===== config.mk =====
export PLATFORM = asap7
export DESIGN_NAME = fifo_umbral
export DESIGN_NICKNAME = d
export VERILOG_FILES = /design/src/rtl/fifo_umbral.sv
export SDC_FILE = /design/constraint.sdc
export NUM_CORES = 1
export LEC_CHECK = 0
export BUFFER_PORTS_ARGS = -buffer_cell BUFx2_ASAP7_75t_R
export CORE_ASPECT_RATIO = 1.75
export CORE_UTILIZATION = 43
export CORNER = BC
export DETAILED_ROUTE_END_ITERATION = 8
export PLACE_DENSITY = 0.62
export SETUP_SLACK_MARGIN = 30.0
export SLEW_MARGIN = 40
export SYNTH_ARGS = -nofsm -noshare
export SYNTH_HDL_FRONTEND = slang
export SYNTH_SLANG_ARGS = --single-unit
export TNS_END_PERCENT = 1

===== constraint.sdc =====
# times in ps, capacitances in fF
create_clock -name clk -period 617 [get_ports clk]
set_input_delay 185.1 -clock clk [delete_from_list [all_inputs] [get_ports clk]]
set_output_delay 185.1 -clock clk [all_outputs]
set_load 5 [all_outputs]

===== src/rtl/fifo_umbral.sv =====
// Synchronous FIFO with programmable almost-full/almost-empty thresholds and a
// sticky error flag for overflow/underflow attempts. Feeds the flow-control fsm.
module fifo_umbral #(
  parameter int DATA_WIDTH = 10,
  parameter int ADDR_WIDTH = 3
) (
  input  logic                  clk,
  input  logic                  reset,
  input  logic                  wr_enable,
  input  logic                  rd_enable,
  input  logic [DATA_WIDTH-1:0] data_in,
  input  logic [ADDR_WIDTH:0]   umbral_alto,
  input  logic [ADDR_WIDTH:0]   umbral_bajo,
  output logic [DATA_WIDTH-1:0] data_out,
  output logic                  full,
  output logic                  almost_full,
  output logic                  empty,
  output logic                  almost_empty,
  output logic                  error
);

  localparam int DEPTH = 2 ** ADDR_WIDTH;
  localparam logic [ADDR_WIDTH:0]   DEPTH_CNT = (ADDR_WIDTH + 1)'(DEPTH);
  localparam logic [ADDR_WIDTH:0]   CNT_ONE   = (ADDR_WIDTH + 1)'(1);
  localparam logic [ADDR_WIDTH-1:0] PTR_ONE   = ADDR_WIDTH'(1);

  logic [DATA_WIDTH-1:0] mem [DEPTH];
  logic [ADDR_WIDTH-1:0] wr_ptr;
  logic [ADDR_WIDTH-1:0] rd_ptr;
  logic [ADDR_WIDTH:0]   count;
  logic                  rd_ok;
  logic                  wr_ok;

  // A write into a full FIFO is only legal when a read frees a slot on the same edge.
  assign rd_ok = rd_enable && !empty;
  assign wr_ok = wr_enable && (!full || rd_ok);

  assign full         = (count == DEPTH_CNT);
  assign empty        = (count == '0);
  assign almost_full  = (count >= umbral_alto) && !full;
  assign almost_empty = (count <= umbral_bajo) && !empty;

  // Storage is deliberately not reset; pointers and count make stale words unreachable.
  always_ff @(posedge clk) begin
    if (wr_ok) begin
      mem[wr_ptr] <= data_in;
    end
  end

  always_ff @(posedge clk or negedge reset) begin
    if (!reset) begin
      wr_ptr   <= '0;
      rd_ptr   <= '0;
      count    <= '0;
      data_out <= '0;
      error    <= 1'b0;
    end else begin
      if (wr_ok) begin
        wr_ptr <= wr_ptr + PTR_ONE;
      end
      if (rd_ok) begin
        data_out <= mem[rd_ptr];
        rd_ptr   <= rd_ptr + PTR_ONE;
      end
      case ({wr_ok, rd_ok})
        2'b10:   count <= count + CNT_ONE;
        2'b01:   count <= count - CNT_ONE;
        default: count <= count;
      endcase
      if ((wr_enable && full && !rd_ok) || (rd_enable && empty)) begin
        error <= 1'b1;
      end
    end
  end

endmodule

==> results of run 1 <==
==> cells by family (layout without fill, tap and decap cells) <==
kind of cell	after synthesis	count (layout)	share of synthesized area
AO/OA/AOI/OAI	178	178	0.252
XOR/XNOR	4	4	0.00853
adder cells (fa/ha/maj)	3	3	0.00620
buffers and inverters	125	136	0.101
flip-flops	101	101	0.416
other	1	21	0.000582
AND/OR/NAND/NOR	172	172	0.216
==> layer usage <==
| metal | global-route usage | up-vias | routed length, µm | part of all wire |
|---|---|---|---|---|
| M1 | - | 2001 | - | - |
| M2 | 0.164 | 2819 | 566 | 0.38 |
| M3 | 0.175 | 197 | 812 | 0.54 |
| M4 | 0.0106 | 32 | 79 | 0.052 |
| M5 | 0.0297 | 0 | 49 | 0.032 |
| M6 | 0 | 0 | 0 | 0 |
| M7 | 0 | - | 0 | 0 |
==> critical path: stages <==
cell and delay, ps:
BUFx2_ASAP7_75t_R 10, OA211x2_ASAP7_75t_R 24, AO221x1_ASAP7_75t_R 25, AO21x1_ASAP7_75t_R 18
OAI22x1_ASAP7_75t_R 10, BUFx2_ASAP7_75t_R 23
==> cell type report <==
type,instances,share of cell area
timing repair buffer,38,0.0354
inverter,82,0.0445
tap,128,0.0463
clock buffer,11,0.0183
multi-input combinational,357,0.450
tie,21,0.0114
sequential,101,0.388
clock inverter,5,0.00615
==> power groups by stage <==
stage                     clock (mW)  combinational [mW]  sequential, mW
after floorplan                    0               0.620           0.534
after global placement             0               0.638           0.560
after detailed placement           0               0.643           0.562
after CTS                      0.160               0.645           0.551
after global routing           0.165               0.675           0.559
final                          0.159               0.646           0.551
==> state kept, by name, indices dropped and copies added (netlist names) <==
| register | flops |
|---|---|
| mem | 80 |
| data_out | 10 |
| count | 4 |
| rd_ptr | 3 |
| wr_ptr | 3 |
| error | 1 |
==> cells in the final DEF, fill, tap and decap left out, types with 2 or more instances in the layout <==
master / netlist / routed
AND2x2_ASAP7_75t_R: 9 / 9
AND3x1_ASAP7_75t_R: 33 / 33
AND4x1_ASAP7_75t_R: 22 / 22
AO211x2_ASAP7_75t_R: 2 / 2
AO21x1_ASAP7_75t_R: 99 / 99
AO21x2_ASAP7_75t_R: 8 / 8
AO221x1_ASAP7_75t_R: 2 / 2
AO22x1_ASAP7_75t_R: 11 / 11
BUFx2_ASAP7_75t_R: 32 / 36
BUFx4_ASAP7_75t_R: 0 / 9
DFFASRHQNx1_ASAP7_75t_R: 21 / 21
DFFHQNx1_ASAP7_75t_R: 80 / 80
INVx1_ASAP7_75t_R: 82 / 82
INVx5_ASAP7_75t_R: 0 / 2
INVx6_ASAP7_75t_R: 0 / 2
MAJx2_ASAP7_75t_R: 2 / 2
NAND2x1_ASAP7_75t_R: 33 / 33
NAND2x2_ASAP7_75t_R: 2 / 2
NAND3x2_ASAP7_75t_R: 2 / 2
NOR2x1_ASAP7_75t_R: 44 / 44
OA211x2_ASAP7_75t_R: 17 / 17
OA21x2_ASAP7_75t_R: 24 / 24
OA31x2_ASAP7_75t_R: 10 / 10
OAI21x1_ASAP7_75t_R: 2 / 2
OR2x2_ASAP7_75t_R: 4 / 4
OR3x1_ASAP7_75t_R: 6 / 6
OR4x1_ASAP7_75t_R: 14 / 14
TIEHIx1_ASAP7_75t_R: 1 / 21
XNOR2x2_ASAP7_75t_R: 3 / 3
==> synthesized netlist by cell type, drive strengths merged (2+ instances only) <==
cell type,number,area share
NAND3,2,0.0078
AO21,107,0.13
AO211,2,0.0062
OA211,17,0.026
XNOR2,3,0.0064
AND3,34,0.040
DFFASRHQN,21,0.11
BUF,43,0.053
NOR2,44,0.051
OR3,6,0.0070
AO221,2,0.0039
NAND2,35,0.042
DFFHQN,80,0.31
INV,82,0.048
AO22,11,0.019
OA21,24,0.033
AND2,9,0.010
OR2,5,0.0070
OA31,10,0.029
MAJ,2,0.0035
OAI21,2,0.0031
OR4,14,0.019
AND4,23,0.031
==> metrics by stage <==
stage               power [mW]  cell area, µm²  utilization  hold WS [ps]
floorplan                 1.15            76.1            -          43.6
CTS                       1.36            80.7        0.470          45.6
global placement          1.20            78.7        0.458          44.7
global route              1.40            80.7        0.470          46.6
finish                    1.35            80.7        0.470          45.4
detailed placement        1.20            78.7        0.458          44.7
==> worst paths after layout <==
path	start	to	depth (start not counted)
max reg2reg	count[2]	mem[5][8]	4
min	mem[4][7]	mem[4][7]	2
min reg2reg	mem[4][7]	mem[4][7]	2
min in group asynchronous	reset	wr_ptr[2]	1
max in group asynchronous	reset	data_out[7]	1
max	umbral_alto[0]	almost_full	6
==> results.toml, run 1 <==
[final_layout]
layout-drive-gt1-share = 0.229
regArea_um2 = 31.3
layout.filler_cells = 923
post_layout_nonfiller_instances = 743
areaGrowthSynthToFinish_pct = 7.23
finalNetCount = 633
multi_input_comb_area_um2 = 36.3
n_antenna_cell = 0

[drt]
vias_per_cell = 6.80
drcViolationCount = 0
vias = 5049
ant_nets = 0
drt_pre_antenna_iters = 3
count_of_routing_violations_after_the_opening_detailed_route_iteration = 108
routedWlPerCell_um = 2.03
sum_of_routed_wire_length_over_all_layers_mm = 1.51

[sta]
final.setup.worst_slack_ps = 135
setup_violations = 0
report.final.slew_viol_count = 0
finalSetupTns_ps = 0
tightestPinTransition_ps = 173
unrepaired_setup_endpoints_after_global_routing = "false"
hold_viol_final = 0
finalCriticalPeriod_ps = 482
slew_headroom = 0.461
fin_worst_skew_ps = 6.33
fmaxAchievable_ghz = 2.07
timing.final.crit_share = 0.782

[yosys]
synth_async_sr_flop_share = 0.208
synth.ff_latch_count = 101
yosysSeqAreaShare = 0.416
syn_area_per_cell_um2 = 0.129
postSynthCellCount = 584
synth_flop_cell = "DFFHQNx1_ASAP7_75t_R"
synth_area_um2 = 75.2
synth.yosys.warnings = 1
synth.distinct_cells = 37

[power_and_ir_drop]
seq_power_share = 0.406
pwr-share-clk = 0.117
power.ir.vdd_worst_mv = 3.98
intPower_uw = 833
comb_power_share = 0.477
switching_share = 0.385
switchingPower_uw = 521
power_per_cell_area_nw_per_um2 = 16800
p_leak_nw = 42.9

[cts]
clk_latency_ps = 53
post-cts-setup-buffer-count = 0
clkSlewWorstSetupHoldPaths_ps = 22
clk_root_buffer_cell = "BUFx4_ASAP7_75t_R"
clock_tree_buffer_depth = 2
cts_inserted_buffers = 9
cts.sinks = 101
cts_tree = "done"
resized_gates_after_cts = 0
cts_max_level = 3
holdBufCountCts = 0

[setup_path]
worst_path_arrival_time_ps = 297
critPathMaxFanout = 2
worstSetupPathType = "in -> out"
reg2reg_setup_slack_ps = 352
cp-start-kind = "input pin"
worst_setup_path_end_kind = "output pin"
critPathRequiredTime_ps = 432

[placed_design]
place_hpwl_mm = 1.04
gpl.final_weighted_congestion = 0.534
dp.cells = 727
pre_cts_ws_ps = 135
port_buffers = 36

[floorplanning]
fp.dieArea_um2 = 234
floorplan.initialDensity = 0.438
boundaryPins = 37
num_rows = 64
die_width_um = 12.0
die-height_um = 19.5
placeable_area_um2 = 172

[global_route]
grt-ovfl-total = 0
grt_first_pass_wirelength_mm = 2.36
first_global_vias = 4724
grt_start_max_net_pins = 84
grt_usage = 0.0788

[hold_path]
holdCritPathClass = "reg -> reg"

[run_status]
status = "complete, no violations"

[run]
drv.max_cap_violation_count = 0
Note: power is estimated with default switching activity, not from simulation.
==> run 2, diff against run 1 <==
--- a/config.mk
+++ b/config.mk
@@ -5,6 +5,7 @@
 export SDC_FILE = /design/constraint.sdc
 export NUM_CORES = 1
 export LEC_CHECK = 0
+export ABC_AREA = 1
 export BUFFER_PORTS_ARGS = -buffer_cell BUFx2_ASAP7_75t_R
 export CORE_ASPECT_RATIO = 1.75
 export CORE_UTILIZATION = 43
==> constraint.sdc (replaced) <==
# times in ps, capacitances in fF
create_clock -name clk -period 473 [get_ports clk]
set_input_delay 141.9 -clock clk [delete_from_list [all_inputs] [get_ports clk]]
set_output_delay 141.9 -clock clk [all_outputs]
set_load 5 [all_outputs]
==> run 2 against run 1 <==
Register-to-register slack lost 160 ps; routed wire length grew 5.4%; worst setup slack worse by 31 ps; cell area is 7.8% higher; worst hold slack gained 0.23 ps; cell count grew 11%; critical path type unchanged; largest cell class unchanged.
==> results.toml, run 2 <==
[yosys]
synth_area_um2 = 81.1
synth.cells.most_frequent = "149 x NOR2x1_ASAP7_75t_R, 98 x INVx1_ASAP7_75t_R, 80 x DFFHQNx1_ASAP7_75t_R"
yosysSeqAreaShare = 0.386
post_synth_main_area_contributors = "DFFHQNx1_ASAP7_75t_R 29%, NOR2x1_ASAP7_75t_R 16%, AOI21x1_ASAP7_75t_R 11%"
post-synth-top-count-cell = "NOR2x1_ASAP7_75t_R"
synth_async_sr_flop_share = 0.208
synth_top_cell_area_share = 0.288
netlist.top_cell.by_area = "DFFHQNx1_ASAP7_75t_R"
synth.yosys.warnings = 1
postSynthCellCount = 657
synth_flop_cell = "DFFHQNx1_ASAP7_75t_R"
synth.ff_latch_count = 101
synth.distinct_cells = 28
syn_area_per_cell_um2 = 0.123

[global_route]
grt_first_pass_wirelength_mm = 2.51
grt_usage = 0.0804
first_global_vias = 4969
grt-ovfl-total = 0
grt_start_max_net_pins = 34

[sta]
fin_worst_skew_ps = 3.63
hold_viol_final = 0
unrepaired_setup_endpoints_after_global_routing = "false"
slew_headroom = 0.537
fmaxAchievable_ghz = 2.71
finalSetupTns_ps = 0
final.setup.worst_slack_ps = 104
finalCriticalPeriod_ps = 369
tightestPinTransition_ps = 148
timing.final.crit_share = 0.781
setup_violations = 0
report.final.slew_viol_count = 0

[final_layout]
layout.filler_cells = 1001
finalNetCount = 711
areaGrowthSynthToFinish_pct = 7.17
final_design_area_no_fill_um2 = 87.0
n_antenna_cell = 0
largest_reg_flops = 80
largest_registers = "mem (80), data_out (10), count (4)"
mostFrequentLayoutCell = "NOR2x1_ASAP7_75t_R"
most_frequent_cells_in_the_layout = "149 x NOR2x1_ASAP7_75t_R, 98 x INVx1_ASAP7_75t_R, 80 x DFFHQNx1_ASAP7_75t_R"
largest-register = "mem"
final_core_utilization = 0.466
layout-drive-gt1-share = 0.176

[drt]
vias = 5083
drt_pre_antenna_iters = 4
routedWlPerCell_um = 1.92
ant_nets = 0
count_of_routing_violations_after_the_opening_detailed_route_iteration = 32
vias_per_cell = 6.15
sum_of_routed_wire_length_over_all_layers_mm = 1.59
drcViolationCount = 0

[cts]
post-cts-setup-buffer-count = 0
clkSlewWorstSetupHoldPaths_ps = 23
resized_gates_after_cts = 0
cts_inserted_buffers = 9
cts_max_level = 3
clock_tree_buffer_depth = 2
cts.sinks = 101
clk_root_buffer_cell = "BUFx4_ASAP7_75t_R"
holdBufCountCts = 0
clk_latency_ps = 50
cts_tree = "done"

[setup_path]
crit_path_frequent_cell = "BUFx2_ASAP7_75t_R"
worstPathCellList = "BUFx2 -> OA211x2 -> OAI22x1 -> OA21x2 -> BUFx2"
path_delay_family = "compound AO/OA/AOI/OAI gates"
worst_setup_path_end_kind = "output pin"
critPathRequiredTime_ps = 331
worst-path-buf-inv = 2
worst_path_arrival_time_ps = 227
worstSetupPathType = "in -> out"
cpPeakStageDelay_ps = 27
cp-start-kind = "input pin"
crit_path_top_delay_cell = "OA211x2_ASAP7_75t_R"
critPathMaxFanout = 1

[power_and_ir_drop]
power_per_cell_area_nw_per_um2 = 22700
power_mw = 1.97
power.ir.vdd_worst_mv = 5.00
p_leak_nw = 43.1

[run_status]
status = "complete, no violations"

[run]
drv.max_cap_violation_count = 0

[hold_path]
holdCritPathClass = "reg -> reg"

[placed_design]
placed_cell_area_um2 = 85.0
port_buffers = 36
pre_cts_ws_ps = 103
place_hpwl_mm = 1.19
gpl.final_weighted_congestion = 0.556

[floorplanning]
die-height_um = 20.2
boundaryPins = 37
placeable_area_um2 = 187
floorplan.initialDensity = 0.435
fp.dieArea_um2 = 250
num_rows = 67
die_width_um = 12.4
## run 2: worst paths after layout
kind,start,endpoint,slack (ps),cells past startpoint
worst min-delay path,mem[7][0],mem[7][0],46,3
worst min register to register,mem[7][0],mem[7][0],46,3
min in group asynchronous,reset,wr_ptr[1],98,1
worst max register to register,rd_ptr[1],data_out[8],193,6
worst max-delay path,umbral_alto[0],almost_full,104,5
max in group asynchronous,reset,data_out[8],356,1
## run 2: stage by stage
stage                     hold WS, ps  instances
after floorplan                  43.6        677
after global placement           44.4        811
after detailed placement         44.9        811
after CTS                        45.6        827
after global routing             47.4        827
final                            45.6        827
## run 2: where the power goes
part | internal, mW | switching [mW]
Combinational | 0.417 | 0.623
Sequential | 0.616 | 0.109
Clock | 0.0915 | 0.114
Total | 1.12 | 0.846
## run 2: final cells by class
cell class	count	area, µm²	share of cell area
Tie cell	21	0.919	0.0106
Clock inverter	3	0.306	0.00352
Inverter	100	4.40	0.0506
Clock buffer	13	1.63	0.0188
Multi-Input combinational cell	413	41.3	0.476
Sequential cell	101	31.3	0.360
Timing Repair Buffer	42	3.15	0.0362
Tap cell	134	3.91	0.0449
## run 2: cell families (layout without fill, tap and decap cells)
family | Yosys count | in the layout | share of synthesized area
xor gates and xnor gates | 9 | 9 | 0.0178
adders and majority gates | 3 | 3 | 0.00575
other | 1 | 21 | 0.000539
and+or+nand+nor | 216 | 216 | 0.242
buffers and inverters | 142 | 158 | 0.104
AOI/OAI and AO/OA | 185 | 185 | 0.245
DFF | 101 | 101 | 0.386
## run 2: tightest hold or removal path: stages (launching register included)
cell	delay, ps
DFFHQNx1_ASAP7_75t_R	37
INVx1_ASAP7_75t_R	8
AOI21x1_ASAP7_75t_R	7
NOR2x1_ASAP7_75t_R	7
## run 2: per-layer routing
layer	global-route usage	wire, µm	vias up	part of all wire
M1	-	-	2073	-
M2	0.156	546	2822	0.34
M3	0.191	916	157	0.58
M4	0.0157	90	31	0.057
M5	0.0215	35	0	0.022
M6	0	0	0	0
M7	0	0	-	0
==> run 3, diff against run 2 <==
--- a/config.mk
+++ b/config.mk
@@ -5,13 +5,13 @@
 export SDC_FILE = /design/constraint.sdc
 export NUM_CORES = 1
 export LEC_CHECK = 0
-export ABC_AREA = 1
+export ABC_AREA = 0
 export BUFFER_PORTS_ARGS = -buffer_cell BUFx2_ASAP7_75t_R
 export CORE_ASPECT_RATIO = 1.75
 export CORE_UTILIZATION = 43
 export CORNER = BC
 export DETAILED_ROUTE_END_ITERATION = 8
-export PLACE_DENSITY = 0.62
+export PLACE_DENSITY = 0.64
 export SETUP_SLACK_MARGIN = 30.0
 export SLEW_MARGIN = 40
 export SYNTH_ARGS = -nofsm -noshare
==> constraint.sdc (replaced) <==
# times in ps, capacitances in fF
create_clock -name clk -period 300 [get_ports clk]
set_input_delay 90 -clock clk [delete_from_list [all_inputs] [get_ports clk]]
set_output_delay 90 -clock clk [all_outputs]
set_load 5 [all_outputs]
==> run 3 against run 2 <==
Worst hold slack got worse by 1.3 ps; cell count fell by 8.6%; sequential cell count did not move; die area fell by 6.4%; sequential share of layout area rose by 2.1 points; clock-buffer cell count fell by 4; largest cell class unchanged; clock skew rose by 0.94 ps; register-to-register slack got worse by 130 ps; worst setup slack got worse by 97 ps; total power rose by 42%; cell area fell by 5.5%.
==> results.toml, run 3 (same netlist as run 1, synthesis figures left out) <==
[floorplanning]
die-height_um = 19.5
fp.dieArea_um2 = 234
die_width_um = 12.0
boundaryPins = 37
num_rows = 64
placeable_area_um2 = 172
floorplan.initialDensity = 0.438

[cts]
cts_max_level = 3
cts.sinks = 101
holdBufCountCts = 0
clk_root_buffer_cell = "BUFx4_ASAP7_75t_R"
clock_tree_buffer_depth = 2
clkSlewWorstSetupHoldPaths_ps = 25
cts_inserted_buffers = 9
cts_tree = "done"
clk_latency_ps = 52

[global_route]
grt_start_max_net_pins = 33
grt-ovfl-total = 0
first_global_vias = 4708
grt_first_pass_wirelength_mm = 2.31
grt_usage = 0.0759

[final_layout]
post_layout_nonfiller_instances = 756
finalNetCount = 646
regArea_um2 = 31.3
most_frequent_cells_in_the_layout = "99 x AO21x1_ASAP7_75t_R, 82 x INVx1_ASAP7_75t_R, 80 x DFFHQNx1_ASAP7_75t_R"
final_core_utilization = 0.479
n_antenna_cell = 0
largest-register = "mem"
layout.filler_cells = 942
largest_reg_flops = 80
areaGrowthSynthToFinish_pct = 9.23
mostFrequentLayoutCell = "AO21x1_ASAP7_75t_R"
final_design_area_no_fill_um2 = 82.2
multi_input_comb_area_um2 = 36.4
largest_registers = "mem (80), data_out (10), count (4)"
layout-drive-gt1-share = 0.245

[setup_path]
worst_path_arrival_time_ps = 203
cp-start-kind = "flop"
critPathRequiredTime_ps = 210
setup.worst_path.start = "count[0]"
worstSetupPathType = "reg -> out"
regToRegEndpoint = "count[1]"
worst_setup_path_endpoint = "almost_full"
worst-r2r-cell-count = 7
regToRegStartpoint = "count[0]"
critPathMaxFanout = 3
reg2reg_setup_slack_ps = 64
worst_setup_path_end_kind = "output pin"

[sta]
report.final.slew_viol_count = 0
hold_viol_final = 0
fmaxAchievable_ghz = 3.41
finalSetupTns_ps = 0
finalCriticalPeriod_ps = 293
fin_worst_skew_ps = 4.57
timing.final.crit_share = 0.977
unrepaired_setup_endpoints_after_global_routing = "true"
tightestPinTransition_ps = 130
slew_headroom = 0.594
setup_violations = 0

[power_and_ir_drop]
switching_share = 0.391
comb_power_share = 0.498
pwr-share-clk = 0.107
power_per_cell_area_nw_per_um2 = 34000
switchingPower_mw = 1.09
power.ir.vdd_worst_mv = 8.06
p_leak_nw = 44.1
intPower_mw = 1.70
seq_power_share = 0.395

[hold_path]
holdCritPathClass = "in -> async"

[drt]
vias_per_cell = 6.67
ant_nets = 0
dr_wl_m4_um = 73
drt_pre_antenna_iters = 3
sum_of_routed_wire_length_over_all_layers_mm = 1.44
routedWlPerCell_um = 1.91
detailroute.wirelength.m3_um = 801
vias = 5039
drcViolationCount = 0
wirelength_m2_um = 534
count_of_routing_violations_after_the_opening_detailed_route_iteration = 130

[placed_design]
place_hpwl_mm = 1.05
port_buffers = 36
gpl.final_weighted_congestion = 0.539
placed_cell_area_um2 = 79.7
dp.cells = 738

[run_status]
status = "complete, no violations"

[run]
drv.max_cap_violation_count = 0
==> run 3: cell count changes in the layout (fill, tap and decap cells not counted), moves of 21 or more <==
| cell | delta |
|---|---|
| AOI21x1_ASAP7_75t_R | -77 |
| AND3x1_ASAP7_75t_R | +21 |
| AND4x1_ASAP7_75t_R | +22 |
| OAI21x1_ASAP7_75t_R | -24 |
| AO21x1_ASAP7_75t_R | +56 |
| NOR2x1_ASAP7_75t_R | -105 |
==> run 3: worst min-delay path by stage <==
stage                end  slack (ps)  cells after the start
2_1_floorplan  mem[1][0]          44                      2
3_3_place_gp   mem[1][8]          45                      2
3_5_place_dp   mem[2][6]          45                      2
4_1_cts         count[1]          44                      1
5_1_grt         count[2]          44                      1
6_report        count[2]          44                      1
==> run 3: layer usage <==
metal  global-route usage  share of wire  vias up
M7                      0              0        -
M6                      0              0        0
M5                 0.0232          0.023        0
M4                 0.0151          0.051       21
M3                  0.173           0.56      184
M2                  0.154           0.37     2808
M1                      -              -     2026
==> run 3: area by class of cell <==
type,count,area share
Multi-Input combinational cell,357,0.443
Sequential cell,101,0.381
Timing Repair Buffer,51,0.0520
Tap cell,128,0.0454
Inverter,82,0.0437
Clock inverter,7,0.0126
Clock buffer,9,0.0112
Tie cell,21,0.0112
==> run 3: metrics by stage <==
stage | hold WS, ps | power [mW] | setup slack [ps]
after floorplan | 43.6 | 2.37 | 33.2
after global placement | 44.6 | 2.48 | 10.6
after detailed placement | 44.6 | 2.50 | 9.38
after CTS | 43.9 | 2.80 | 4.25
after global routing | 43.8 | 2.89 | -0.235
final | 44.3 | 2.80 | 6.85
==> run 3: worst max-delay path, stage by stage (launching register included) <==
cell and delay, ps:
DFFASRHQNx1_ASAP7_75t_R 49, OA211x2_ASAP7_75t_R 30, AO221x1_ASAP7_75t_R 25, AO21x1_ASAP7_75t_R 17
OAI22x1_ASAP7_75t_R 10, BUFx3_ASAP7_75t_R 20
==> run 3: power groups by stage <==
stage	Combinational, mW	Sequential (mW)	Clock [mW]
global route	1.45	1.12	0.317
CTS	1.39	1.11	0.304
floorplan	1.27	1.10	0
detailed placement	1.36	1.14	0
global placement	1.35	1.14	0
finish	1.39	1.11	0.300
==> run 3: timing repair <==
item | CTS | global route
pin swaps | 2 | 0
setup buffers | 2 | 0
resized for setup | 1 | 7
setup endpoints to repair | 4 | 4
gates cloned | 0 | 0
